Note: the PDK is modified. The flow below ran on ASAP7 with modified .lib files, in which the cells' delays, pin capacitances and power were randomly rescaled. The results are therefore not those of the original ASAP7. The other PDK files (.lef, .gds, wire RC) are unchanged.

## src/rtl/syscall_console_unit.sv

```systemverilog
// rtl/syscall_console_unit.sv - MIPS syscall service unit: print_int/print_string/exit, TX byte FIFO, watchdog
module syscall_console_unit #(
  parameter int FIFO_DEPTH  = 16,
  parameter int DM_AW       = 30,
  parameter int MAX_STR     = 256,
  parameter int WDOG_CYCLES = 100000000
) (
  input  logic             clk,
  input  logic             rst,
  input  logic             syscall_i,
  input  logic [31:0]      v0_i,
  input  logic [31:0]      a0_i,
  output logic             stall_o,
  output logic             dm_req_o,
  output logic [DM_AW-1:0] dm_addr_o,
  input  logic [31:0]      dm_rdata_i,
  output logic             tx_valid_o,
  output logic [7:0]       tx_data_o,
  input  logic             tx_ready_i,
  output logic             halt_o,
  output logic             err_o,
  output logic             wdog_o
);

  localparam int PW = (FIFO_DEPTH > 1) ? $clog2(FIFO_DEPTH) : 1;
  localparam int CW = $clog2(MAX_STR + 1);
  localparam logic [PW:0]   FULL_CNT  = (PW+1)'(FIFO_DEPTH);
  localparam logic [CW-1:0] LAST_STR  = CW'(MAX_STR - 1);
  localparam logic [31:0]   WDOG_LIM  = 32'(WDOG_CYCLES);
  localparam logic [31:0]   V0_INT    = 32'd1;
  localparam logic [31:0]   V0_STR    = 32'd4;
  localparam logic [31:0]   V0_EXIT   = 32'd10;

  typedef enum logic [2:0] {
    S_IDLE, S_INT_CONV, S_INT_EMIT, S_STR_REQ, S_STR_WAIT, S_STR_EMIT, S_EXIT_DRAIN, S_HALTED
  } state_t;

  state_t          state_q, state_d;
  logic            neg_q, neg_d;
  logic            sgn_q, sgn_d;
  logic            lead_q, lead_d;
  logic [31:0]     bin_q, bin_d;
  logic [39:0]     bcd_q, bcd_d;
  logic [39:0]     bcd_adj;
  logic [4:0]      cnt_q, cnt_d;
  logic [3:0]      idx_q, idx_d;
  logic [31:0]     addr_q, addr_d;
  logic [31:0]     word_q, word_d;
  logic [CW-1:0]   scnt_q, scnt_d;
  logic            halt_q, halt_d;
  logic            err_q, err_d;
  logic            wdog_q, wdog_d;
  logic [31:0]     wcnt_q, wcnt_d;

  logic [7:0]      fifo_q [FIFO_DEPTH];
  logic [PW-1:0]   wr_q, wr_d, rd_q, rd_d;
  logic [PW:0]     fcnt_q, fcnt_d;

  logic            accept, fifo_empty, fifo_full, pop, can_push, push;
  logic [7:0]      push_data;
  logic [3:0]      cur_dig;
  logic [7:0]      cur_byte;
  logic [31:0]     mag;

  assign accept     = syscall_i & ~halt_q & ~wdog_q;
  assign stall_o    = (state_q != S_IDLE) | accept;
  assign fifo_empty = (fcnt_q == '0);
  assign fifo_full  = (fcnt_q == FULL_CNT);
  assign pop        = ~fifo_empty & tx_ready_i;
  assign can_push   = ~fifo_full | pop;
  assign tx_valid_o = ~fifo_empty;
  assign tx_data_o  = fifo_empty ? 8'h00 : fifo_q[rd_q];
  assign dm_req_o   = (state_q == S_STR_REQ);
  assign dm_addr_o  = dm_req_o ? addr_q[DM_AW+1:2] : '0;
  assign halt_o     = halt_q;
  assign err_o      = err_q;
  assign wdog_o     = wdog_q;
  assign cur_dig    = bcd_q[{idx_q, 2'b00} +: 4];
  assign cur_byte   = word_q[{addr_q[1:0], 3'b000} +: 8];
  assign mag        = a0_i[31] ? (~a0_i + 32'd1) : a0_i;

  // Double-dabble add-3 correction applied to every BCD digit before the shift
  always_comb begin
    bcd_adj = bcd_q;
    for (int i = 0; i < 10; i++) begin
      if (bcd_q[4*i +: 4] >= 4'd5) bcd_adj[4*i +: 4] = bcd_q[4*i +: 4] + 4'd3;
    end
  end

  // Next-state and datapath: call dispatch, integer conversion/emit, string walk, exit drain
  always_comb begin
    state_d   = state_q;
    neg_d     = neg_q;
    sgn_d     = sgn_q;
    lead_d    = lead_q;
    bin_d     = bin_q;
    bcd_d     = bcd_q;
    cnt_d     = cnt_q;
    idx_d     = idx_q;
    addr_d    = addr_q;
    word_d    = word_q;
    scnt_d    = scnt_q;
    halt_d    = halt_q;
    err_d     = 1'b0;
    push      = 1'b0;
    push_data = 8'h00;
    case (state_q)
      S_IDLE: begin
        if (accept) begin
          case (v0_i)
            V0_INT: begin
              neg_d   = a0_i[31];
              bin_d   = mag;
              bcd_d   = '0;
              cnt_d   = '0;
              state_d = S_INT_CONV;
            end
            V0_STR: begin
              addr_d  = a0_i;
              scnt_d  = '0;
              state_d = S_STR_REQ;
            end
            V0_EXIT: state_d = S_EXIT_DRAIN;
            default: err_d = 1'b1;
          endcase
        end
      end
      S_INT_CONV: begin
        bcd_d = {bcd_adj[38:0], bin_q[31]};
        bin_d = {bin_q[30:0], 1'b0};
        cnt_d = cnt_q + 5'd1;
        if (cnt_q == 5'd31) begin
          idx_d   = 4'd9;
          sgn_d   = neg_q;
          lead_d  = 1'b0;
          state_d = S_INT_EMIT;
        end
      end
      S_INT_EMIT: begin
        if (sgn_q) begin
          if (can_push) begin
            push      = 1'b1;
            push_data = 8'h2D;
            sgn_d     = 1'b0;
          end
        end else if (!lead_q && cur_dig == 4'd0 && idx_q != 4'd0) begin
          idx_d = idx_q - 4'd1;
        end else if (can_push) begin
          push      = 1'b1;
          push_data = {4'h3, cur_dig};
          lead_d    = 1'b1;
          if (idx_q == 4'd0) state_d = S_IDLE;
          else               idx_d   = idx_q - 4'd1;
        end
      end
      S_STR_REQ:  state_d = S_STR_WAIT;
      S_STR_WAIT: begin
        word_d  = dm_rdata_i;
        state_d = S_STR_EMIT;
      end
      S_STR_EMIT: begin
        if (cur_byte == 8'h00) begin
          state_d = S_IDLE;
        end else if (can_push) begin
          push      = 1'b1;
          push_data = cur_byte;
          addr_d    = addr_q + 32'd1;
          scnt_d    = scnt_q + 1'b1;
          if (scnt_q == LAST_STR) begin
            err_d   = 1'b1;
            state_d = S_IDLE;
          end else if (addr_q[1:0] == 2'd3) begin
            state_d = S_STR_REQ;
          end
        end
      end
      S_EXIT_DRAIN: begin
        if (fifo_empty) begin
          halt_d  = 1'b1;
          state_d = S_HALTED;
        end
      end
      S_HALTED: state_d = S_HALTED;
      default:  state_d = S_IDLE;
    endcase
  end

  // FSM state and call datapath registers
  always_ff @(posedge clk or negedge rst) begin
    if (!rst) begin
      state_q <= S_IDLE;
      neg_q   <= 1'b0;
      sgn_q   <= 1'b0;
      lead_q  <= 1'b0;
      bin_q   <= '0;
      bcd_q   <= '0;
      cnt_q   <= '0;
      idx_q   <= '0;
      addr_q  <= '0;
      word_q  <= '0;
      scnt_q  <= '0;
      halt_q  <= 1'b0;
      err_q   <= 1'b0;
    end else begin
      state_q <= state_d;
      neg_q   <= neg_d;
      sgn_q   <= sgn_d;
      lead_q  <= lead_d;
      bin_q   <= bin_d;
      bcd_q   <= bcd_d;
      cnt_q   <= cnt_d;
      idx_q   <= idx_d;
      addr_q  <= addr_d;
      word_q  <= word_d;
      scnt_q  <= scnt_d;
      halt_q  <= halt_d;
      err_q   <= err_d;
    end
  end

  // FIFO pointer and occupancy update; push+pop together leaves the count unchanged
  always_comb begin
    wr_d   = wr_q;
    rd_d   = rd_q;
    fcnt_d = fcnt_q;
    if (push) wr_d = wr_q + 1'b1;
    if (pop)  rd_d = rd_q + 1'b1;
    if (push && !pop)      fcnt_d = fcnt_q + 1'b1;
    else if (!push && pop) fcnt_d = fcnt_q - 1'b1;
  end

  // TX FIFO storage and pointers
  always_ff @(posedge clk or negedge rst) begin
    if (!rst) begin
      for (int i = 0; i < FIFO_DEPTH; i++) fifo_q[i] <= 8'h00;
      wr_q   <= '0;
      rd_q   <= '0;
      fcnt_q <= '0;
    end else begin
      if (push) fifo_q[wr_q] <= push_data;
      wr_q   <= wr_d;
      rd_q   <= rd_d;
      fcnt_q <= fcnt_d;
    end
  end

  // Watchdog: counts while running, freezes once tripped or after exit
  always_comb begin
    wcnt_d = wcnt_q;
    wdog_d = wdog_q;
    if (WDOG_CYCLES != 0 && !wdog_q && !halt_q) begin
      wcnt_d = wcnt_q + 32'd1;
      if (wcnt_d == WDOG_LIM) wdog_d = 1'b1;
    end
  end

  // Watchdog registers
  always_ff @(posedge clk or negedge rst) begin
    if (!rst) begin
      wcnt_q <= '0;
      wdog_q <= 1'b0;
    end else begin
      wcnt_q <= wcnt_d;
      wdog_q <= wdog_d;
    end
  end

endmodule

```

## config.mk

```make
export PLATFORM = asap7
export DESIGN_NAME = syscall_console_unit
export DESIGN_NICKNAME = d
export VERILOG_FILES = /design/src/rtl/syscall_console_unit.sv
export SDC_FILE = /design/constraint.sdc
export NUM_CORES = 1
export LEC_CHECK = 0
export ABC_AREA = 0
export BUFFER_PORTS_ARGS = -buffer_cell BUFx2_ASAP7_75t_R
export CAP_MARGIN = 20
export CORE_MARGIN = 2.5
export CORE_UTILIZATION = 56
export CORNER = TC
export CTS_CLUSTER_SIZE = 28
export DETAILED_ROUTE_END_ITERATION = 8
export GPL_TIMING_DRIVEN = 0
export HOLD_SLACK_MARGIN = 5.0
export PLACE_DENSITY = 0.9
export SYNTH_ARGS = -nofsm -noshare
export SYNTH_HDL_FRONTEND = slang
export SYNTH_SLANG_ARGS = --single-unit
export TC_NLDM_LIB_FILES = /design/modified/asap7sc7p5t_AO_RVT_TT_nldm_211120.lib /design/modified/asap7sc7p5t_INVBUF_RVT_TT_nldm_220122.lib /design/modified/asap7sc7p5t_OA_RVT_TT_nldm_211120.lib /design/modified/asap7sc7p5t_SIMPLE_RVT_TT_nldm_211120.lib /design/modified/asap7sc7p5t_SEQ_RVT_TT_nldm_220123.lib
```

## constraint.sdc

```tcl
# times in ps, capacitances in fF
create_clock -name clk -period 925 [get_ports clk]
set_input_delay 231.25 -clock clk [delete_from_list [all_inputs] [get_ports clk]]
set_output_delay 231.25 -clock clk [all_outputs]
set_load 1 [all_outputs]
```

## asap7_excerpts/config.mk

```make
# From asap7/config.mk (excerpt)
# The design's config.mk overrides what is set with ?=.
export DONT_USE_CELLS          = *x1p*_ASAP7* *xp*_ASAP7*
export DONT_USE_CELLS          += SDF* ICG*
export MIN_ROUTING_LAYER       ?= M2
export MIN_CLK_ROUTING_LAYER   ?= M4
export MAX_ROUTING_LAYER       ?= M7
```

## asap7_excerpts/tech.lef

```lef
# From asap7/lef/asap7_tech_1x_201209.lef (excerpt)
LAYER M2
  TYPE ROUTING ;
  DIRECTION HORIZONTAL ;
  WIDTH 0.018 ;
  PITCH 0.045 0.036 ;
END M2
LAYER M3
  TYPE ROUTING ;
  DIRECTION VERTICAL ;
  PITCH 0.036 ;
  WIDTH 0.018 ;
END M3
LAYER M4
  TYPE ROUTING ;
  DIRECTION HORIZONTAL ;
  PITCH 0.048 ;
  WIDTH 0.024 ;
END M4
LAYER M5
  TYPE ROUTING ;
  DIRECTION VERTICAL ;
  PITCH 0.048 ;
  WIDTH 0.024 ;
END M5
LAYER M6
  TYPE ROUTING ;
  DIRECTION HORIZONTAL ;
  PITCH 0.064 ;
  WIDTH 0.032 ;
END M6
LAYER M7
  TYPE ROUTING ;
  DIRECTION VERTICAL ;
  PITCH 0.064 ;
  WIDTH 0.032 ;
  TYPE ROUTING ;
  DIRECTION VERTICAL ;
END M7
# From asap7/lef/asap7sc7p5t_28_R_1x_220121a.lef (excerpt)
SITE asap7sc7p5t
  CLASS CORE ;
  SIZE 0.054 BY 0.270 ;
END asap7sc7p5t
```

## asap7_excerpts/setRC.tcl

```tcl
# From asap7/setRC.tcl (excerpt)
# Resistance in kohm and capacitance in fF, per um of wire. Final timing uses extracted values instead.
set_layer_rc -layer M2 -resistance 4.62311E-02 -capacitance 1.84542E-01
set_layer_rc -layer M3 -resistance 3.63251E-02 -capacitance 1.53955E-01
set_layer_rc -layer M4 -resistance 2.03083E-02 -capacitance 1.89434E-01
set_layer_rc -layer M5 -resistance 1.93005E-02 -capacitance 1.71593E-01
set_layer_rc -layer M6 -resistance 1.18619E-02 -capacitance 1.76146E-01
set_layer_rc -layer M7 -resistance 1.25311E-02 -capacitance 1.47030E-01
set_wire_rc -signal -resistance 3.23151E-02 -capacitance 1.73323E-01
set_wire_rc -clock -resistance 5.13971E-02 -capacitance 1.44549E-01
```

## asap7_excerpts/modified/cells.lib

```liberty
/* modified .lib (not the original values) */
/* Excerpt of the modified library that the flow read. It holds, for a selection of cell families,
   the type with the most total area after synthesis of run 1. Some cells of the worst setup path
   after layout of run 1 are included. Some of that path's arcs have their delay table, with only
   the index points near the path's slews and loads. Of an arc's conditions, only those that set its
   delay on the path are kept. Further tables are examples, with their first few index points only.
   Units and nominal conditions, the same in each file, are given once. Everything else is left out.
   */
/* /design/modified/asap7sc7p5t_AO_RVT_TT_nldm_211120.lib (modified) */
library (asap7sc7p5t_AO_RVT_TT_nldm_211120) {
  delay_model : table_lookup;
  capacitive_load_unit (1,ff);
  leakage_power_unit : "1pW";
  time_unit : "1ps";
  voltage_unit : "1V";
  input_threshold_pct_fall : 50;
  input_threshold_pct_rise : 50;
  nom_voltage : 0.7;
  output_threshold_pct_fall : 50;
  output_threshold_pct_rise : 50;
  slew_lower_threshold_pct_fall : 10;
  slew_lower_threshold_pct_rise : 10;
  slew_upper_threshold_pct_fall : 90;
  slew_upper_threshold_pct_rise : 90;
  lu_table_template (delay_template_7x7_x1) {
    variable_1 : input_net_transition;
    variable_2 : total_output_net_capacitance;
  }
  cell (AO21x1_ASAP7_75t_R) {
    area : 0.08748;
    leakage_power () {
      value : 100.706;
    }
    pin (Y) {
      direction : output;
      function : "(A1 * A2) + (B)";
    }
    pin (A1) {
      direction : input;
      capacitance : 0.528224;
    }
    pin (A2) {
      direction : input;
      capacitance : 0.541519;
    }
    pin (B) {
      direction : input;
      capacitance : 0.5422;
    }
  }
  cell (AO32x1_ASAP7_75t_R) {
    area : 0.11664;
    pin (Y) {
      direction : output;
      function : "(A1 * A2 * A3) + (B1 * B2)";
      timing () {
        related_pin : "A1";
        timing_sense : positive_unate;
        timing_type : combinational;
        when : "(A2 * A3 * B1 * !B2)";
        cell_fall (delay_template_7x7_x1) {
          index_1 ("5, 10, 20");
          index_2 ("0.72, 1.44");
          values ( \
            "39.7875, 44.8296", \
            "41.6191, 46.6358", \
            "45.2355, 50.2735" \
          );
        }
      }
    }
    pin (A1) {
      direction : input;
      capacitance : 0.477279;
    }
    pin (A2) {
      direction : input;
      capacitance : 0.396028;
    }
    pin (A3) {
      direction : input;
      capacitance : 0.442061;
    }
    pin (B1) {
      direction : input;
      capacitance : 0.420898;
    }
    pin (B2) {
      direction : input;
      capacitance : 0.381076;
    }
  }
}
/* /design/modified/asap7sc7p5t_INVBUF_RVT_TT_nldm_220122.lib (modified) */
library (asap7sc7p5t_INVBUF_RVT_TT_nldm_211120) {
  lu_table_template (delay_template_7x7_x1) {
    variable_1 : input_net_transition;
    variable_2 : total_output_net_capacitance;
  }
  cell (BUFx2_ASAP7_75t_R) {
    area : 0.0729;
    leakage_power () {
      value : 76.3986;
    }
    pin (Y) {
      direction : output;
      function : "A";
    }
    pin (A) {
      direction : input;
      capacitance : 0.443452;
    }
  }
  cell (BUFx6f_ASAP7_75t_R) {
    area : 0.1458;
    pin (Y) {
      direction : output;
      function : "A";
      timing () {
        related_pin : "A";
        timing_sense : positive_unate;
        timing_type : combinational;
        cell_rise (delay_template_7x7_x1) {
          index_1 ("10, 20, 40");
          index_2 ("5.76, 11.52");
          values ( \
            "19.9666, 24.4807", \
            "23.4601, 27.9555", \
            "28.8221, 33.3669" \
          );
        }
      }
    }
    pin (A) {
      direction : input;
      capacitance : 0.998382;
    }
  }
  cell (INVx1_ASAP7_75t_R) {
    area : 0.04374;
    leakage_power () {
      value : 25.5794;
    }
    pin (Y) {
      direction : output;
      function : "!A";
      timing () {
        related_pin : "A";
        timing_sense : negative_unate;
        timing_type : combinational;
        cell_fall (delay_template_7x7_x1) {
          index_1 ("20, 40, 80");
          index_2 ("1.44, 2.88");
          values ( \
            "17.3866, 23.9222", \
            "23.1694, 31.9582", \
            "30.8333, 43.1556" \
          );
        }
      }
    }
    pin (A) {
      direction : input;
      capacitance : 0.458747;
    }
  }
}
/* /design/modified/asap7sc7p5t_OA_RVT_TT_nldm_211120.lib (modified) */
library (asap7sc7p5t_OA_RVT_TT_nldm_211120) {
  lu_table_template (delay_template_7x7_x1) {
    variable_1 : input_net_transition;
    variable_2 : total_output_net_capacitance;
  }
  power_lut_template (power_template_7x7_x1) {
    variable_1 : input_transition_time;
    variable_2 : total_output_net_capacitance;
  }
  cell (OA21x2_ASAP7_75t_R) {
    area : 0.10206;
    leakage_power () {
      value : 88.911;
    }
    pin (Y) {
      direction : output;
      function : "(A1 * B) + (A2 * B)";
      internal_power () {
        related_pin : "B";
        when : "(!A1 * A2)";
        rise_power (power_template_7x7_x1) {
          index_1 ("5, 10, 20");
          index_2 ("1.44, 2.88, 5.76");
          values ( \
            "0.169916, 0.178127, 0.186458", \
            "0.166293, 0.174257, 0.182801", \
            "0.1622, 0.165886, 0.175166" \
          );
        }
      }
    }
    pin (A1) {
      direction : input;
      capacitance : 0.576871;
    }
    pin (A2) {
      direction : input;
      capacitance : 0.608287;
    }
    pin (B) {
      direction : input;
      capacitance : 0.59556;
    }
  }
  cell (OAI21x1_ASAP7_75t_R) {
    area : 0.11664;
    pin (Y) {
      direction : output;
      function : "(!A1 * !A2) + (!B)";
      timing () {
        related_pin : "B";
        timing_sense : negative_unate;
        timing_type : combinational;
        when : "(!A1 * A2)";
        cell_fall (delay_template_7x7_x1) {
          index_1 ("10, 20, 40");
          index_2 ("0.72, 1.44, 2.88");
          values ( \
            "10.8951, 13.1896, 17.873", \
            "13.784, 16.657, 21.504", \
            "17.7361, 21.5823, 27.8194" \
          );
        }
      }
    }
    pin (A1) {
      direction : input;
      capacitance : 1.1569;
    }
    pin (A2) {
      direction : input;
      capacitance : 0.990597;
    }
    pin (B) {
      direction : input;
      capacitance : 1.30072;
    }
  }
}
/* /design/modified/asap7sc7p5t_SIMPLE_RVT_TT_nldm_211120.lib (modified) */
library (asap7sc7p5t_SIMPLE_RVT_TT_nldm_211120) {
  lu_table_template (delay_template_7x7_x1) {
    variable_1 : input_net_transition;
    variable_2 : total_output_net_capacitance;
  }
  power_lut_template (power_template_7x7_x1) {
    variable_1 : input_transition_time;
    variable_2 : total_output_net_capacitance;
  }
  cell (AND3x1_ASAP7_75t_R) {
    area : 0.08748;
    leakage_power () {
      value : 63.4788;
    }
    pin (Y) {
      direction : output;
      function : "(A * B * C)";
      timing () {
        related_pin : "A";
        timing_sense : positive_unate;
        timing_type : combinational;
        cell_fall (delay_template_7x7_x1) {
          index_1 ("10, 20");
          index_2 ("0.72, 1.44, 2.88");
          values ( \
            "19.8566, 23.2258, 29.4146", \
            "24.068, 27.4664, 33.6803" \
          );
        }
      }
    }
    pin (A) {
      direction : input;
      capacitance : 0.448214;
    }
    pin (B) {
      direction : input;
      capacitance : 0.420291;
    }
    pin (C) {
      direction : input;
      capacitance : 0.41974;
    }
  }
  cell (FAx1_ASAP7_75t_R) {
    area : 0.20412;
    leakage_power () {
      value : 106.094;
    }
    pin (CON) {
      direction : output;
      function : "(!A * !B) + (!A * !CI) + (!B * !CI)";
    }
    pin (SN) {
      direction : output;
      function : "(A * B * !CI) + (A * !B * CI) + (!A * B * CI) + (!A * !B * !CI)";
      timing () {
        related_pin : "B";
        timing_sense : non_unate;
        timing_type : combinational;
        cell_fall (delay_template_7x7_x1) {
          index_1 ("10, 20, 40");
          index_2 ("0.72, 1.44, 2.88");
          values ( \
            "61.8731, 84.1475, 127.961", \
            "66.6651, 89.2682, 132.936", \
            "76.7279, 99.0034, 142.697" \
          );
        }
      }
    }
    pin (A) {
      direction : input;
      capacitance : 1.8635;
    }
    pin (B) {
      direction : input;
      capacitance : 2.03664;
    }
    pin (CI) {
      direction : input;
      capacitance : 1.52435;
    }
  }
  cell (NAND2x1_ASAP7_75t_R) {
    area : 0.08748;
    leakage_power () {
      value : 65.6896;
    }
    pin (Y) {
      direction : output;
      function : "(!A) + (!B)";
      timing () {
        related_pin : "B";
        timing_sense : negative_unate;
        timing_type : combinational;
        cell_rise (delay_template_7x7_x1) {
          index_1 ("40, 80, 160");
          index_2 ("0.72, 1.44");
          values ( \
            "30.219, 38.2709", \
            "41.0596, 52.184", \
            "56.9435, 71.8954" \
          );
        }
      }
    }
    pin (A) {
      direction : input;
      capacitance : 0.980281;
    }
    pin (B) {
      direction : input;
      capacitance : 0.980428;
    }
  }
  cell (NOR2x1_ASAP7_75t_R) {
    area : 0.08748;
    leakage_power () {
      value : 68.9328;
    }
    pin (Y) {
      direction : output;
      function : "(!A * !B)";
      timing () {
        related_pin : "A";
        timing_sense : negative_unate;
        timing_type : combinational;
        cell_rise (delay_template_7x7_x1) {
          index_1 ("5, 10");
          index_2 ("0.72, 1.44, 2.88");
          values ( \
            "16.5231, 21.5181, 31.3581", \
            "19.2, 24.2344, 34.1256" \
          );
        }
      }
    }
    pin (A) {
      direction : input;
      capacitance : 1.02139;
    }
    pin (B) {
      direction : input;
      capacitance : 1.03752;
    }
  }
  cell (OR3x1_ASAP7_75t_R) {
    area : 0.08748;
    leakage_power () {
      value : 50.3811;
    }
    pin (Y) {
      direction : output;
      function : "(A) + (B) + (C)";
      internal_power () {
        related_pin : "C";
        rise_power (power_template_7x7_x1) {
          index_1 ("5, 10, 20");
          index_2 ("0.72, 1.44");
          values ( \
            "0.11302, 0.117749", \
            "0.108853, 0.113494", \
            "0.104516, 0.108145" \
          );
        }
      }
    }
    pin (A) {
      direction : input;
      capacitance : 0.544188;
    }
    pin (B) {
      direction : input;
      capacitance : 0.508817;
    }
    pin (C) {
      direction : input;
      capacitance : 0.50908;
    }
  }
  cell (OR5x1_ASAP7_75t_R) {
    area : 0.11664;
    pin (Y) {
      direction : output;
      function : "(A) + (B) + (C) + (D) + (E)";
      timing () {
        related_pin : "B";
        timing_sense : positive_unate;
        timing_type : combinational;
        cell_fall (delay_template_7x7_x1) {
          index_1 ("20, 40");
          index_2 ("2.88, 5.76");
          values ( \
            "92.8417, 112.786", \
            "100.099, 120.034" \
          );
        }
      }
    }
    pin (A) {
      direction : input;
      capacitance : 0.475328;
    }
    pin (B) {
      direction : input;
      capacitance : 0.432094;
    }
    pin (C) {
      direction : input;
      capacitance : 0.430566;
    }
    pin (D) {
      direction : input;
      capacitance : 0.431145;
    }
    pin (E) {
      direction : input;
      capacitance : 0.465468;
    }
  }
  cell (TIEHIx1_ASAP7_75t_R) {
    area : 0.04374;
    leakage_power () {
      value : 0.508563;
    }
    pin (H) {
      direction : output;
      function : "1";
    }
  }
  cell (XNOR2x2_ASAP7_75t_R) {
    area : 0.16038;
    leakage_power () {
      value : 177.403;
    }
    pin (Y) {
      direction : output;
      function : "(A * B) + (!A * !B)";
      timing () {
        related_pin : "A";
        timing_sense : positive_unate;
        timing_type : combinational;
        when : "B";
        cell_rise (delay_template_7x7_x1) {
          index_1 ("5, 10");
          index_2 ("1.44, 2.88");
          values ( \
            "38.2084, 44.6566", \
            "40.223, 46.6703" \
          );
        }
      }
    }
    pin (A) {
      direction : input;
      capacitance : 1.01156;
    }
    pin (B) {
      direction : input;
      capacitance : 0.977962;
    }
  }
}
/* /design/modified/asap7sc7p5t_SEQ_RVT_TT_nldm_220123.lib (modified) */
library (asap7sc7p5t_SEQ_RVT_TT_nldm_220123) {
  lu_table_template (delay_template_7x7) {
    variable_1 : input_net_transition;
    variable_2 : total_output_net_capacitance;
  }
  power_lut_template (passive_power_template_7x1) {
    variable_1 : input_transition_time;
  }
  cell (DFFASRHQNx1_ASAP7_75t_R) {
    area : 0.37908;
    leakage_power () {
      value : 141.392;
    }
    pin (QN) {
      direction : output;
      function : "IQN";
      timing () {
        related_pin : "CLK";
        timing_sense : non_unate;
        timing_type : rising_edge;
        cell_rise (delay_template_7x7) {
          index_1 ("10, 20, 40");
          index_2 ("0.72, 1.44");
          values ( \
            "80.5763, 88.4573", \
            "85.6765, 93.5838", \
            "94.1567, 102.04" \
          );
        }
      }
    }
    pin (CLK) {
      direction : input;
      capacitance : 0.472157;
      internal_power () {
        when : "(!D * !RESETN * !SETN * !QN)";
        rise_power (passive_power_template_7x1) {
          index_1 ("5, 10");
          values ( \
            "0.253663, 0.250903" \
          );
        }
      }
    }
    pin (D) {
      direction : input;
      capacitance : 0.572913;
    }
    pin (RESETN) {
      direction : input;
      capacitance : 0.754586;
    }
    pin (SETN) {
      direction : input;
      capacitance : 1.10104;
    }
    ff (IQN,IQNN) {
      clear : "!SETN";
      clocked_on : "CLK";
      next_state : "!D";
      preset : "!RESETN";
    }
  }
}
```

Results with the modified .lib:
# [Use of the excerpt's cells after synthesis of run 1]
[synth_cell_usage] cell="DFFASRHQNx1" count=336 area_um2=127.371
[synth_cell_usage] cell="OA21x2" count=199 area_um2=20.310
[synth_cell_usage] cell="OR3x1" count=196 area_um2=17.146
[synth_cell_usage] cell="AO21x1" count=154 area_um2=13.472
[synth_cell_usage] cell="BUFx2" count=183 area_um2=13.341
[synth_cell_usage] cell="NAND2x1" count=134 area_um2=11.722
[synth_cell_usage] cell="OAI21x1" count=90 area_um2=10.498
[synth_cell_usage] cell="INVx1" count=235 area_um2=10.279
[synth_cell_usage] cell="XNOR2x2" count=53 area_um2=8.500
[synth_cell_usage] cell="NOR2x1" count=91 area_um2=7.961
[synth_cell_usage] cell="AND3x1" count=61 area_um2=5.336
[synth_cell_usage] cell="AO32x1" count=24 area_um2=2.799
[synth_cell_usage] cell="OR5x1" count=17 area_um2=1.983
[synth_cell_usage] cell="FAx1" count=2 area_um2=0.408
[synth_cell_usage] cell="TIEHIx1" count=1 area_um2=0.044
[synth_cell_usage] cell="other types (21)" count=434 area_um2=50.578
[synth_cell_usage] cell="total" count=2210 area_um2=301.748

# [Worst setup path after layout of run 1, arc by arc]
# With extracted wires. A load is pins plus wire; the timer also models wire resistance, so a delay can differ from the table's value at that load.
[layout_launch] path_type="reg-to-reg" launch_clk_at_ps=93.6
[layout_path_arcs] cell="DFFASRHQNx1" arc="CLK to QN" edge_in_out="rise to rise" wire_delay_in_ps=0.0 in_slew_ps=16.9 fanout=1 output_load_fF=0.62 cell_delay_ps=83.0
[layout_path_arcs] cell="BUFx3" arc="A to Y" edge_in_out="rise to rise" wire_delay_in_ps=0.0 in_slew_ps=26.8 fanout=8 output_load_fF=9.25 cell_delay_ps=35.1
[layout_path_arcs] cell="BUFx6f" arc="A to Y" edge_in_out="rise to rise" wire_delay_in_ps=1.0 in_slew_ps=34.8 fanout=10 output_load_fF=10.07 cell_delay_ps=30.4
[layout_path_arcs] cell="BUFx6f" arc="A to Y" edge_in_out="rise to rise" wire_delay_in_ps=1.1 in_slew_ps=22.0 fanout=10 output_load_fF=9.31 cell_delay_ps=26.2
[layout_path_arcs] cell="NAND2x1" arc="B to Y" edge_in_out="rise to fall" wire_delay_in_ps=1.1 in_slew_ps=20.5 fanout=1 output_load_fF=0.66 cell_delay_ps=17.0
[layout_path_arcs] cell="OA211x2" arc="B to Y" edge_in_out="fall to fall" wire_delay_in_ps=0.1 in_slew_ps=22.1 fanout=1 output_load_fF=0.73 cell_delay_ps=43.3
[layout_path_arcs] cell="AO21x1" arc="B to Y" edge_in_out="fall to fall" wire_delay_in_ps=0.1 in_slew_ps=14.5 fanout=2 output_load_fF=2.34 cell_delay_ps=43.8
[layout_path_arcs] cell="OR5x1" arc="B to Y" edge_in_out="fall to fall" wire_delay_in_ps=0.3 in_slew_ps=31.8 fanout=2 output_load_fF=2.89 cell_delay_ps=96.9
[layout_path_arcs] cell="NAND2x1" arc="B to Y" edge_in_out="fall to rise" wire_delay_in_ps=0.8 in_slew_ps=54.4 fanout=2 output_load_fF=1.38 cell_delay_ps=42.5
[layout_path_arcs] cell="BUFx3" arc="A to Y" edge_in_out="rise to rise" wire_delay_in_ps=0.1 in_slew_ps=45.5 fanout=10 output_load_fF=8.12 cell_delay_ps=38.5
[layout_path_arcs] cell="OAI21x1" arc="B to Y" edge_in_out="rise to fall" wire_delay_in_ps=0.4 in_slew_ps=31.0 fanout=2 output_load_fF=2.73 cell_delay_ps=24.3
[layout_path_arcs] cell="NAND2x2" arc="B to Y" edge_in_out="fall to rise" wire_delay_in_ps=0.3 in_slew_ps=40.3 fanout=2 output_load_fF=1.16 cell_delay_ps=29.1
[layout_path_arcs] cell="INVx1" arc="A to Y" edge_in_out="rise to fall" wire_delay_in_ps=0.0 in_slew_ps=60.2 fanout=1 output_load_fF=2.15 cell_delay_ps=32.1
[layout_path_arcs] cell="FAx1" arc="A to CON" edge_in_out="fall to rise" wire_delay_in_ps=0.2 in_slew_ps=37.5 fanout=1 output_load_fF=0.60 cell_delay_ps=44.5
[layout_path_arcs] cell="BUFx3" arc="A to Y" edge_in_out="rise to rise" wire_delay_in_ps=0.0 in_slew_ps=75.1 fanout=2 output_load_fF=2.88 cell_delay_ps=36.4
[layout_path_arcs] cell="FAx1" arc="B to SN" edge_in_out="rise to fall" wire_delay_in_ps=0.2 in_slew_ps=15.7 fanout=1 output_load_fF=0.62 cell_delay_ps=61.5
[layout_path_arcs] cell="BUFx3" arc="A to Y" edge_in_out="fall to fall" wire_delay_in_ps=0.0 in_slew_ps=46.8 fanout=3 output_load_fF=2.37 cell_delay_ps=33.0
[layout_path_arcs] cell="AND3x1" arc="A to Y" edge_in_out="fall to fall" wire_delay_in_ps=0.4 in_slew_ps=12.4 fanout=1 output_load_fF=1.01 cell_delay_ps=22.1
[layout_path_arcs] cell="AO21x1" arc="B to Y" edge_in_out="fall to fall" wire_delay_in_ps=0.2 in_slew_ps=15.3 fanout=1 output_load_fF=0.74 cell_delay_ps=35.0
[layout_path_arcs] cell="AO32x1" arc="A1 to Y" edge_in_out="fall to fall" wire_delay_in_ps=0.1 in_slew_ps=19.7 fanout=1 output_load_fF=0.94 cell_delay_ps=46.6
[layout_path_arcs] cell="AOI221x1" arc="C to Y" edge_in_out="fall to rise" wire_delay_in_ps=0.1 in_slew_ps=21.3 fanout=1 output_load_fF=0.99 cell_delay_ps=28.0
[layout_capture] t_arrival_ps=949.3 t_required_ps=979.6 setup_slack_ps=30.3

Results with the modified .lib:
==> results.rst, run 1 <==
.. list-table::
   :header-rows: 1

   * - Metric
     - Value
   * - Post-CTS clock slew at the launch and capture registers of the worst setup and hold paths
     - roughly 17 ps
   * - Worst flop-to-flop path endpoint
     - fcnt_q[2]$_DFFE_PN0P_
   * - Final number of hold-violating endpoints
     - 0
   * - Crit-path max cell delay
     - 97 ps
   * - Endpoint of the most critical setup path
     - fcnt_q[2]$_DFFE_PN0P_
   * - Fraction of final layout cells sized beyond drive strength 1
     - 31.84%
   * - Die outline height
     - 28.21 um
   * - Count of maximum capacitance violations
     - 0
   * - Slew headroom
     - 9.456%
   * - Post-detailed-placement cell area
     - 333.3 um2
   * - Netlist cell types
     - 36
   * - CTS max path bufs
     - 3
   * - Clock tree from TritonCTS
     - built
   * - Register bit count reported by yosys
     - 336
   * - Min Clock Period, post-route
     - 894.7 ps
   * - Setup repair after global routing missed its margin
     - no
   * - Total overflow reported by the global router
     - 0
   * - Xor/xnor cell area share of the yosys netlist
     - 3.933%
   * - VDD IR-drop max
     - 2.553 mV
   * - Transition time of the tightest slew-check pin
     - 289.7 ps
   * - FF-to-FF setup slack
     - 30 ps
   * - Worst path buffer plus inverter count
     - 7
   * - DIE AREA
     - 795.9 um2
   * - Type of destination of the critical path
     - register
   * - Cell with the largest stage delay on the worst path
     - OR5x1_ASAP7_75t_R
   * - Number of buffers added by the clock tree synthesis step
     - 21
   * - Clk Tree Root Cell
     - BUFx8_ASAP7_75t_R
   * - Layout Area Growth over Synthesis
     - 13.59%
   * - Final critical-path share of the clock period
     - 96.73%
   * - Number of violations reported at the end of detailed-routing iteration 0
     - 777
   * - Post-route cell area
     - approximately 340 um2
   * - Stages on worst setup path
     - 20
   * - Aggregate global-route resource usage
     - 10.76%
   * - Static power due to leakage
     - 138.5 nW
   * - Cell breakdown of the critical path
     - BUFx3 > BUFx6f > BUFx6f > NAND2x1 > OA211x2 > AO21x1 > OR5x1 > NAND2x1 > BUFx3 > OAI21x1 > NAND2x2 > INVx1 > FAx1 > BUFx3 > FAx1 > BUFx3 > AND3x1 > AO21x1 > AO32x1 > AOI221x1
   * - Fraction of registers with async set or reset after synthesis
     - 100.0%
   * - Worst slack after detailed placement
     - -113.8 ps
   * - Final wirelength
     - 7363 um
   * - Startpoint types
     - register
   * - Number of core rows
     - 85
   * - Sequential share of the synthesized area
     - 42.21%
   * - Critical path data required time
     - 980 ps
   * - Maximum fanout along the worst path
     - 10
   * - DPL Wire Length
     - between 5000 and 6000 um
   * - Type of the tightest min-delay check
     - register to register
   * - Nets@finish
     - between 2000 and 3000
   * - DR vias/cell
     - 8.161
   * - First-pass iteration count of the detailed router
     - 5
   * - Kind of cell adding the most delay to the critical path
     - buffers and inverters
   * - Worst reg2reg startpoint
     - addr_q[1]$_DFFE_PN0P_
   * - Compound-gate portion of the synthesized area
     - 24.44%
   * - Worst R2R Path Depth
     - 20
   * - Synthesized-area fraction occupied by adder cells
     - 0.1353%
   * - Io pins
     - between 100 and 150
   * - Post-route DRC violation count
     - 0
   * - Core area
     - 531.7 um2
   * - Avg Cell Area, Syn
     - about 0.14 um2
   * - Htree depth
     - 1
   * - Pin count of the biggest net entering global routing
     - 100
   * - Count of warnings emitted by yosys
     - 1
   * - Type of the setup path with the least slack
     - register to register
   * - CP startpoint
     - addr_q[1]$_DFFE_PN0P_
   * - Vias in the first global route
     - 21178
   * - Per-cell routed wire length
     - 2.537 um
   * - Top achievable clock speed
     - around 1100 MHz
   * - Leading register cell type out of synthesis
     - DFFASRHQNx1_ASAP7_75t_R
   * - Clk Latency, worst-skew pair
     - about 97 ps
   * - Total of hold buffers inserted after clock tree synthesis
     - 0
   * - Total via count in the routed design
     - ~24000
   * - Number of sinks on the clock net
     - roughly 340
   * - Simple-gate share of the synthesized area
     - a little over a fifth
   * - Synth Cell Area
     - 301.7 um2
   * - Worst clock skew
     - 10.63 ps
   * - Final setup vio count
     - 0
   * - Power per unit of standard cell area
     - around 7300 nW/um2
   * - DRT antenna net count
     - 0
   * - Most frequent cell on the critical path
     - BUFx3_ASAP7_75t_R
   * - Horizontal die dimension
     - 28.21 um
   * - Last weighted congestion value of the routability-driven placer
     - a little over 0.6
   * - Total count of max-transition violations in the final report
     - 0
   * - Outcome
     - complete, no violations
   * - Wire length of the first global-routing pass
     - about 11000 um
   * - Arr. time, crit path
     - 949 ps
   * - Main combinational cell family by area after synthesis
     - compound AO/OA/AOI/OAI gates
   * - Initial cell density of the core
     - 56.76%
   * - Diodes inserted
     - 0
   * - Gate count of the mapped netlist
     - 2210
   * - Setup slack after layout
     - 30.25 ps
   * - Quantity of I/O buffers inserted on ports
     - 142
-- power breakdown --
part / leakage (nW) / total (mW) / internal (mW) / switching (mW)
clock: 7.57 / 0.314 / 0.162 / 0.152
combinational: 103 / 1.44 / 0.689 / 0.756
sequential: 27.7 / 0.743 / 0.623 / 0.120
total: 139 / 2.50 / 1.47 / 1.03
-- cell type report --
class / count / area, um2
inverters: 236 / 10.35
clock inverters: 4 / 0.3208
tie cells: 336 / 14.70
repair buffers: 152 / 12.26
well taps: 170 / 4.957
plain buffers: 193 / 14.38
clock buffers: 31 / 8.456
fillers: 2447 / 188.9
flip-flops and latches: 336 / 127.4
multi-input cells: 1444 / 150.0
-- through the flow --
stage | hold WS, ps | TNS (ps) | util, % | instances | total power, mW
floorplan | 80.40 | 0 | - | 2545 | 1.916
global placement | 82.03 | -148.5 | 62.44 | 2857 | 2.134
detailed placement | 83.63 | -209.3 | 62.69 | 2860 | 2.159
CTS | 83.11 | 0 | 64.45 | 2901 | 2.477
global route | 84.59 | 0 | 64.47 | 2902 | 2.571
finish | 83.02 | 0 | 64.47 | 2902 | 2.501
-- synthesized netlist by cell type (39+ instances only) --
cell type,instances,area [um2]
DFFASRHQNx1_ASAP7_75t_R,336,127.4
INVx1_ASAP7_75t_R,235,10.28
OA21x2_ASAP7_75t_R,199,20.31
OR3x1_ASAP7_75t_R,196,17.15
BUFx2_ASAP7_75t_R,183,13.34
AO21x1_ASAP7_75t_R,154,13.47
NAND2x1_ASAP7_75t_R,134,11.72
OA211x2_ASAP7_75t_R,100,11.66
NOR2x1_ASAP7_75t_R,91,7.961
OAI21x1_ASAP7_75t_R,90,10.50
OR4x1_ASAP7_75t_R,79,8.063
AND3x1_ASAP7_75t_R,61,5.336
AND2x2_ASAP7_75t_R,58,5.074
XNOR2x2_ASAP7_75t_R,53,8.500
OR2x2_ASAP7_75t_R,39,3.412
-- cell families after synthesis --
family,Yosys count
fa+ha+maj,2
compound gates,668
flops,336
buf+inv,429
xor+xnor,74
simple gates,700
other cells,1
-- routing by layer --
metal	vias up	track usage [%]	routed length (um)
M1	8332	-	-
M2	12736	23.31	2094
M3	2376	22.50	3696
M4	231	4.029	1281
M5	8	2.538	280
M6	0	0	10
M7	-	0	0
-- cell usage in the layout, fill, tap and decap left out, drive strengths merged, types with 3 or more instances in the layout --
cell | synthesis | layout
BUF | 193 | 376
DFFASRHQN | 336 | 336
TIEHI | 1 | 336
INV | 236 | 240
OA21 | 199 | 199
OR3 | 196 | 196
AO21 | 154 | 154
NAND2 | 134 | 134
OA211 | 100 | 100
NOR2 | 91 | 91
OAI21 | 90 | 90
OR4 | 79 | 79
AND3 | 61 | 61
AND2 | 58 | 58
XNOR2 | 53 | 53
OR2 | 39 | 39
OAI22 | 27 | 27
AO32 | 24 | 24
XOR2 | 21 | 21
AO221 | 18 | 18
OR5 | 17 | 17
AO22 | 16 | 16
AND4 | 12 | 12
AOI21 | 11 | 11
AOI22 | 9 | 9
AO211 | 8 | 8
OA22 | 7 | 7
AND5 | 6 | 6
NAND3 | 5 | 5
AOI211 | 3 | 3
-- worst min path at each step --
stage,cells past startpoint,end,from
final,1,bin_q[20]$_DFFE_PN0P_,bin_q[20]$_DFFE_PN0P_
after global routing,1,bin_q[19]$_DFFE_PN0P_,bin_q[19]$_DFFE_PN0P_
after CTS,1,bin_q[18]$_DFFE_PN0P_,bin_q[18]$_DFFE_PN0P_
after detailed placement,1,bin_q[15]$_DFFE_PN0P_,bin_q[15]$_DFFE_PN0P_
after global placement,1,bin_q[16]$_DFFE_PN0P_,bin_q[16]$_DFFE_PN0P_
after floorplan,1,bin_q[10]$_DFFE_PN0P_,bin_q[10]$_DFFE_PN0P_
-- sequential cells by signal, indices dropped and copies added (netlist names), 3 cells and up --
signal,count
idx_q,4
fifo_q,128
word_q,32
addr_q,32
bcd_q,40
rd_q,4
fcnt_q,5
state_q,3
wcnt_q,32
scnt_q,9
cnt_q,5
bin_q,32
wr_q,4
-- repair_timing --
item,in CTS,in global routing
setup buffers,6,1
gates resized for setup,2,0
pin swaps,3,1
setup endpoints to repair,4,1
(Power assumes the default switching activity.)
==> run 2, diff against run 1 <==
--- a/config.mk
+++ b/config.mk
@@ -8,8 +8,10 @@
 export ABC_AREA = 0
 export BUFFER_PORTS_ARGS = -buffer_cell BUFx2_ASAP7_75t_R
 export CAP_MARGIN = 20
+export CELL_PAD_IN_SITES_DETAIL_PLACEMENT = 0
+export CELL_PAD_IN_SITES_GLOBAL_PLACEMENT = 2
 export CORE_MARGIN = 2.5
-export CORE_UTILIZATION = 56
+export CORE_UTILIZATION = 38
 export CORNER = TC
 export CTS_CLUSTER_SIZE = 28
 export DETAILED_ROUTE_END_ITERATION = 8
@@ -20,3 +22,4 @@
 export SYNTH_HDL_FRONTEND = slang
 export SYNTH_SLANG_ARGS = --single-unit
 export TC_NLDM_LIB_FILES = /design/modified/asap7sc7p5t_AO_RVT_TT_nldm_211120.lib /design/modified/asap7sc7p5t_INVBUF_RVT_TT_nldm_220122.lib /design/modified/asap7sc7p5t_OA_RVT_TT_nldm_211120.lib /design/modified/asap7sc7p5t_SIMPLE_RVT_TT_nldm_211120.lib /design/modified/asap7sc7p5t_SEQ_RVT_TT_nldm_220123.lib
+export TNS_END_PERCENT = 10
Results with the modified .lib:
==> run 2 against run 1 <==
Sequential share of layout area decreased by 0.32 points. Via count down 1.4%. Clock skew fell by 0.37 ps. Sequential power hardly changed. Critical path depth up 1. Register-to-register slack gained 11 ps. Global-route usage decreased by 2.4 points.
==> results.rst, run 2 (same netlist as run 1, synthesis figures left out) <==
.. list-table::
   :header-rows: 1

   * - Metric
     - Value
   * - Part of the total power dissipated in combinational logic
     - 58.0%
   * - Worst R2R Path Depth
     - 21
   * - DPL Wire Length
     - between 5000 and 6000 um
   * - Number of violations reported at the end of detailed-routing iteration 0
     - 512
   * - Min Clock Period, post-route
     - ~880 ps
   * - Htree depth
     - 1
   * - Nets@finish
     - roughly 2800
   * - Fraction of power spent switching nets
     - 41.37%
   * - Post-route cell area
     - around 350 um2
   * - DRT antenna net count
     - 0
   * - Share of power burned in registers
     - between 20 and 30%
   * - Number of sinks on the clock net
     - ~340
   * - Startpoint types
     - register
   * - Final core area utilization
     - 44.19%
   * - Core area
     - 782.4 um2
   * - Top register by number of flip-flops
     - fifo_q
   * - Vias in the first global route
     - 20462
   * - Transition time of the tightest slew-check pin
     - 248.5 ps
   * - CTS max path bufs
     - 3
   * - Final critical-path share of the clock period
     - 95.55%
   * - Per-cell routed wire length
     - between 2 and 3 um
   * - Total count of max-transition violations in the final report
     - 0
   * - Critical path data required time
     - a little under 1000 ps
   * - Last weighted congestion value of the routability-driven placer
     - approximately 0.59
   * - M4 Routed Length
     - 904 um
   * - Part of the power in the clock network
     - between 10 and 15%
   * - Io pins
     - 144
   * - Number of core rows
     - approximately 100
   * - Pin count of the biggest net entering global routing
     - 87
   * - Crit-path max cell delay
     - about 83 ps
   * - Clk Tree Root Cell
     - BUFx8_ASAP7_75t_R
   * - Top layer reached by signal wires
     - M6
   * - DR vias/cell
     - 7.784
   * - Final wirelength
     - ~8000 um
   * - Worst slack after detailed placement
     - -129.3 ps
   * - Internal power of the cells
     - 1.470 mW
   * - Final number of hold-violating endpoints
     - 0
   * - Initial cell density of the core
     - 38.57%
   * - Maximum fanout along the worst path
     - 10
   * - Clk Latency, worst-skew pair
     - ~99 ps
   * - Top achievable clock speed
     - 1131 MHz
   * - WL M3
     - about 3900 um
   * - Cell with the largest stage delay on the worst path
     - DFFASRHQNx1_ASAP7_75t_R
   * - Cell breakdown of the critical path
     - BUFx3 > BUFx6f > BUFx6f > NOR2x1 > AO21x1 > AO21x1 > OR5x1 > BUFx3 > NAND2x1 > BUFx3 > OAI21x1 > NAND2x2 > INVx1 > FAx1 > BUFx3 > FAx1 > BUFx3 > AND3x1 > AO21x1 > AO32x1 > AOI221x1
   * - Flip-flop count of the largest register, all copies and words added
     - ~130
   * - Number of stages on the worst hold path
     - 1
   * - Aggregate global-route resource usage
     - 8.392%
   * - Post-Route Hold Slack
     - 82.49 ps
   * - Count of maximum capacitance violations
     - 0
   * - Most frequent cell on the critical path
     - BUFx3_ASAP7_75t_R
   * - # fillers
     - around 4000
   * - Total via count in the routed design
     - about 23000
   * - Slew headroom
     - 22.35%
   * - Layout Area Growth over Synthesis
     - 14.58%
   * - Static power due to leakage
     - 138.7 nW
   * - Switching power total
     - 1.038 mW
   * - Multi-input combinational cell area
     - ~150 um2
   * - Setup repair after global routing missed its margin
     - no
   * - Fraction of final layout cells sized beyond drive strength 1
     - a little under a third
   * - Arr. time, crit path
     - 944 ps
   * - Horizontal die dimension
     - 33.18 um
   * - TNS Setup
     - 0 ps
   * - Quantity of I/O buffers inserted on ports
     - around 140
   * - Worst clock skew
     - between 10 and 15 ps
   * - Total overflow reported by the global router
     - 0
   * - Type of the setup path with the least slack
     - register to register
   * - Type of destination of the critical path
     - register
   * - Most frequent cells in the layout
     - DFFASRHQNx1_ASAP7_75t_R (336), TIEHIx1_ASAP7_75t_R (336), BUFx2_ASAP7_75t_R (321)
   * - First-pass iteration count of the detailed router
     - 4
   * - Wl on M2
     - approximately 3000 um
   * - Final setup vio count
     - 0
   * - Die outline height
     - 33.18 um
   * - Power per unit of standard cell area
     - 7254 nW/um2
   * - Number of buffers added by the clock tree synthesis step
     - 24
   * - Setup slack after layout
     - 41.20 ps
   * - Type of the tightest min-delay check
     - register to register
   * - VDD IR-drop max
     - 2.265 mV
   * - Clock tree from TritonCTS
     - built
   * - Registers with the most flip-flops
     - fifo_q: 128 flops, bcd_q: 40 flops
   * - Outcome
     - complete, no violations
   * - DIE AREA
     - 1101 um2
   * - Post-CTS clock slew at the launch and capture registers of the worst setup and hold paths
     - 16 ps
   * - Area taken by flip-flops and latches
     - approximately 130 um2
   * - Wire length of the first global-routing pass
     - 11940 um
   * - Post-route DRC violation count
     - 0
   * - Diodes inserted
     - 0
   * - Post-detailed-placement cell area
     - 336.2 um2
[run 2: cell count changes in the layout (fill, tap and decap cells not counted), sizes merged]
cell	before	now
BUF	376	375
INV	240	250
[run 2: layout make-up]
cell class	instances	share of cell area, %
Multi-Input combinational cell	1444	43.37
Sequential cell	336	36.84
Tie cell	336	4.251
Buffer	193	4.158
Timing Repair Buffer	154	3.664
Inverter	236	2.994
Clock buffer	28	2.319
Tap cell	258	2.176
Clock inverter	14	0.2277
[run 2: metal layers]
metal,track usage (%),vias to the layer above
M2,19.75,13409
M4,2.647,144
M5,1.455,2
M6,0,0
M1,-,8346
M7,0,-
M3,16.92,1443
[run 2: critical path: cells and delay by family, from the launching register on]
| kind | cells | cell delay (ps) |
|---|---|---|
| fa+ha+maj | 2 | 106 |
| simple gates | 5 | 176 |
| compound gates | 6 | 217 |
| flops | 1 | 83 |
| buf+inv | 8 | 256 |
[run 2: path summary, 6_finish.rpt]
kind / start / endpoint / slack [ps]
max: addr_q[1]$_DFFE_PN0P_ / fcnt_q[2]$_DFFE_PN0P_ / 41
min: bin_q[20]$_DFFE_PN0P_ / bin_q[20]$_DFFE_PN0P_ / 82
max reg2reg: addr_q[1]$_DFFE_PN0P_ / fcnt_q[2]$_DFFE_PN0P_ / 41
min reg2reg: bin_q[20]$_DFFE_PN0P_ / bin_q[20]$_DFFE_PN0P_ / 82
max in group asynchronous: rst / wcnt_q[10]$_DFFE_PN0P_ / 625
min in group asynchronous: rst / bcd_q[27]$_DFFE_PN0P_ / 116
[run 2: timing repair]
| action | CTS | global route |
|---|---|---|
| setup buffers | 5 | 3 |
| cloned | 0 | 0 |
| gates resized for setup | 2 | 0 |
| hold buffers | 0 | 0 |
| pin swaps | 3 | 1 |
| endpoints found under the setup margin | 4 | 2 |
[run 2: power groups by stage]
stage | Sequential [mW] | Combinational (mW) | Clock [mW]
final | 0.740 | 1.45 | 0.314
after detailed placement | 0.747 | 1.43 | 0
after global routing | 0.750 | 1.52 | 0.331
after global placement | 0.751 | 1.42 | 0
after floorplan | 0.729 | 1.19 | 0
after CTS | 0.740 | 1.44 | 0.317
[run 2: through the flow]
step	total power [mW]	cells
after floorplan	1.916	2545
after global placement	2.172	2945
after detailed placement	2.181	2949
after CTS	2.501	2996
after global routing	2.600	2999
final	2.508	2999
==> run 3, diff against run 2 <==
--- a/config.mk
+++ b/config.mk
@@ -5,7 +5,7 @@
 export SDC_FILE = /design/constraint.sdc
 export NUM_CORES = 1
 export LEC_CHECK = 0
-export ABC_AREA = 0
+export ABC_AREA = 1
 export BUFFER_PORTS_ARGS = -buffer_cell BUFx2_ASAP7_75t_R
 export CAP_MARGIN = 20
 export CELL_PAD_IN_SITES_DETAIL_PLACEMENT = 0
@@ -17,7 +17,7 @@
 export DETAILED_ROUTE_END_ITERATION = 8
 export GPL_TIMING_DRIVEN = 0
 export HOLD_SLACK_MARGIN = 5.0
-export PLACE_DENSITY = 0.9
+export PLACE_DENSITY = 0.91
 export SYNTH_ARGS = -nofsm -noshare
 export SYNTH_HDL_FRONTEND = slang
 export SYNTH_SLANG_ARGS = --single-unit
Results with the modified .lib:
==> run 3 against run 2 <==
Final area grew 2.6%. Final cell count up 4.3%. Routed wire length down 0.25%. Fmax rose by 7.7%. Clock-buffer cell count up 6. Sequential share of layout area fell by 0.94 points. Via count about the same. Setup slack gained 64 ps. Sequential power shrank 56%. Clock power up 18%. Die area rose by 2.1%. Critical path type unchanged. Highest routed layer is now M5.
==> results.rst, run 3 <==
.. list-table::
   :header-rows: 1

   * - Metric
     - Value
   * - Clock tree from TritonCTS
     - built
   * - Register bit count reported by yosys
     - around 340
   * - Count of warnings emitted by yosys
     - 1
   * - Clk Tree Root Cell
     - BUFx8_ASAP7_75t_R
   * - Aggregate global-route resource usage
     - 8.395%
   * - Most common library cell in the layout ignoring fill and taps
     - AO21x1_ASAP7_75t_R
   * - Number of core rows
     - 104
   * - Maximum fanout along the worst path
     - 10
   * - Quantity of I/O buffers inserted on ports
     - 141
   * - Wire length of the first global-routing pass
     - 12090 um
   * - Arr. time, crit path
     - 892 ps
   * - Top-count cell post-synth
     - AO21x1_ASAP7_75t_R
   * - Netlist cell types
     - 38
   * - Final critical-path share of the clock period
     - 88.67%
   * - Cell breakdown of the critical path
     - NOR2x1 > BUFx6f > AOI22x1 > OA21x2 > AND2x2 > AND2x2 > AOI21x1 > NAND2x2 > INVx3 > OAI21x1 > INVx2 > FAx1 > INVx1 > OR3x1 > OAI21x1 > OAI21x1 > XOR2x2
   * - Nets@finish
     - 2951
   * - Last weighted congestion value of the routability-driven placer
     - between 0.5 and 0.6
   * - CTS max path bufs
     - 3
   * - Final wirelength
     - 8026 um
   * - Registers with the most flip-flops
     - fifo_q: 128 flops, bcd_q: 40 flops
   * - Post-CTS clock slew at the launch and capture registers of the worst setup and hold paths
     - 17 ps
   * - Worst R2R Path Depth
     - 17
   * - Slew headroom
     - a little over a third
   * - Die outline height
     - 33.52 um
   * - Sequential share of the synthesized area
     - between 40 and 50%
   * - # fillers
     - 4110
   * - Startpoint types
     - register
   * - Worst clock skew
     - 10.83 ps
   * - Type of destination of the critical path
     - register
   * - Synth top area share
     - 41.20%
   * - Static power due to leakage
     - between 150 and 200 nW
   * - Cell with the largest stage delay on the worst path
     - DFFASRHQNx1_ASAP7_75t_R
   * - Vias in the first global route
     - 21257
   * - Synth Cell Area
     - a little over 300 um2
   * - Fraction of registers with async set or reset after synthesis
     - 100.0%
   * - Io pins
     - 144
   * - Outcome
     - complete, no violations
   * - Fraction of final layout cells sized beyond drive strength 1
     - a little over a fifth
   * - Type of the tightest min-delay check
     - register to register
   * - VDD IR-drop max
     - 1.667 mV
   * - Total of hold buffers inserted after clock tree synthesis
     - 0
   * - Diodes inserted
     - 0
   * - DRT antenna net count
     - 0
   * - Postcts setup bufs
     - 0
   * - Setup repair after global routing missed its margin
     - no
   * - Total overflow reported by the global router
     - 0
   * - Number of stages on the worst hold path
     - 1
   * - Per-cell routed wire length
     - 2.566 um
   * - Number of buffers added by the clock tree synthesis step
     - 24
   * - Initial cell density of the core
     - 38.69%
   * - Clk Latency, worst-skew pair
     - roughly 100 ps
   * - Min Clock Period, post-route
     - just over 800 ps
   * - DR vias/cell
     - 7.463
   * - Count of maximum capacitance violations
     - 0
   * - Stages on worst setup path
     - 17
   * - Final setup vio count
     - 0
   * - Most frequent cell on the critical path
     - OAI21x1_ASAP7_75t_R
   * - Layout Area Growth over Synthesis
     - 14.76%
   * - Worst path buffer plus inverter count
     - 4
   * - WL M3
     - about 4100 um
   * - Gate count of the mapped netlist
     - approximately 2300
   * - Critical path data required time
     - 997 ps
   * - DIE AREA
     - 1124 um2
   * - Top achievable clock speed
     - 1219 MHz
   * - Power per unit of standard cell area
     - 2937 nW/um2
   * - Top register by number of flip-flops
     - fifo_q
   * - Setup slack after layout
     - ~100 ps
   * - Avg Cell Area, Syn
     - about 0.13 um2
   * - Wl on M2
     - 2846 um
   * - Total count of max-transition violations in the final report
     - 0
   * - Number of sinks on the clock net
     - between 300 and 400
   * - Horizontal die dimension
     - 33.52 um
   * - TNS Setup
     - 0 ps
   * - Number of violations reported at the end of detailed-routing iteration 0
     - 589
   * - Most frequent cells in the layout
     - AO21x1_ASAP7_75t_R (367), OAI21x1_ASAP7_75t_R (344), DFFASRHQNx1_ASAP7_75t_R (336), TIEHIx1_ASAP7_75t_R (336), INVx1_ASAP7_75t_R (320)
   * - Type of the setup path with the least slack
     - register to register
   * - Most common library cells after synthesis
     - AO21x1_ASAP7_75t_R (367), OAI21x1_ASAP7_75t_R (344), DFFASRHQNx1_ASAP7_75t_R (336), INVx1_ASAP7_75t_R (318), AND3x1_ASAP7_75t_R (166)
   * - First-pass iteration count of the detailed router
     - 4
   * - Total via count in the routed design
     - 23345
   * - Pin count of the biggest net entering global routing
     - 89
   * - Post-route DRC violation count
     - 0
   * - Flip-flop count of the largest register, all copies and words added
     - between 100 and 150
   * - Main area contributors after synthesis
     - DFFASRHQNx1_ASAP7_75t_R (41%), OAI21x1_ASAP7_75t_R (13%), AO21x1_ASAP7_75t_R (10%)
   * - Htree depth
     - 1
   * - M4 Routed Length
     - just under 800 um
   * - DPL Wire Length
     - 6193 um
   * - Number of cells upsized or downsized after cts
     - 0
   * - Final number of hold-violating endpoints
     - 0
   * - Core area
     - 799.1 um2
   * - Leading register cell type out of synthesis
     - DFFASRHQNx1_ASAP7_75t_R
   * - Kind of cell adding the most delay to the critical path
     - simple AND/OR/NAND/NOR gates
   * - Final core area utilization
     - between 40% and 50%
   * - Transition time of the tightest slew-check pin
     - 202.9 ps
   * - Dominant cell type by area after synthesis
     - DFFASRHQNx1_ASAP7_75t_R
   * - Crit-path max cell delay
     - 107 ps
   * - Worst slack after detailed placement
     - approximately 50 ps
## run 3: per-layer routing
metal  global-route usage, %  share of wire [%]
M6                         0                  0
M3                     18.12                 51
M4                     2.372                9.7
M5                     1.699                3.4
M7                         0                  0
M2                     18.39                 35
## run 3: cell type report
class                   count  area, um2  area share, %
repair buffers            145      11.78          3.320
plain buffers             155      11.65          3.283
flip-flops and latches    336      127.4          35.90
tie cells                 336      14.70          4.142
inverters                 330      14.68          4.138
clock buffers              34      10.29          2.901
multi-input cells        1521      155.4          43.81
well taps                 261      7.611          2.145
clock inverters            10      1.283         0.3616
## run 3: logic make-up (layout without fill, tap and decap cells)
logic type / count (synthesis) / in the layout / share of synthesized area [%]
other: 1 / 336 / 0.01415
AO/OA/AOI/OAI: 915 / 915 / 31.45
XOR/XNOR: 38 / 38 / 1.971
AND/OR/NAND/NOR: 566 / 566 / 16.72
buffers and inverters: 485 / 674 / 8.516
flip-flops: 336 / 336 / 41.20
adder cells (fa/ha/maj): 2 / 2 / 0.1320
## run 3: report_power, final
group,switching [mW],internal [mW]
logic,0.177,0.171
clock network,0.168,0.203
registers,0.00860,0.314
total,0.354,0.688
## run 3: final timing paths
kind	startpoint	end	slack [ps]
min reg2reg	wcnt_q[19]$_DFFE_PN0P_	wcnt_q[19]$_DFFE_PN0P_	81
max reg2reg	addr_q[1]$_DFFE_PN0P_	fcnt_q[4]$_DFFE_PN0P_	105
min in group asynchronous	rst	fifo_q[28]$_DFFE_PN0P_	115
min	wcnt_q[19]$_DFFE_PN0P_	wcnt_q[19]$_DFFE_PN0P_	81
max in group asynchronous	rst	bin_q[27]$_DFFE_PN0P_	582
max	addr_q[1]$_DFFE_PN0P_	fcnt_q[4]$_DFFE_PN0P_	105
## run 3: through the flow
step,hold WS [ps],total power [mW],cells,cell area [um2]
final,81.31,1.042,3128,354.8
after global routing,84.53,1.073,3128,354.8
after CTS,82.32,1.044,3128,354.8
after detailed placement,82.66,0.6757,3084,343.2
after global placement,82.66,0.6770,3080,341.7
after floorplan,80.15,0.5975,2678,323.8
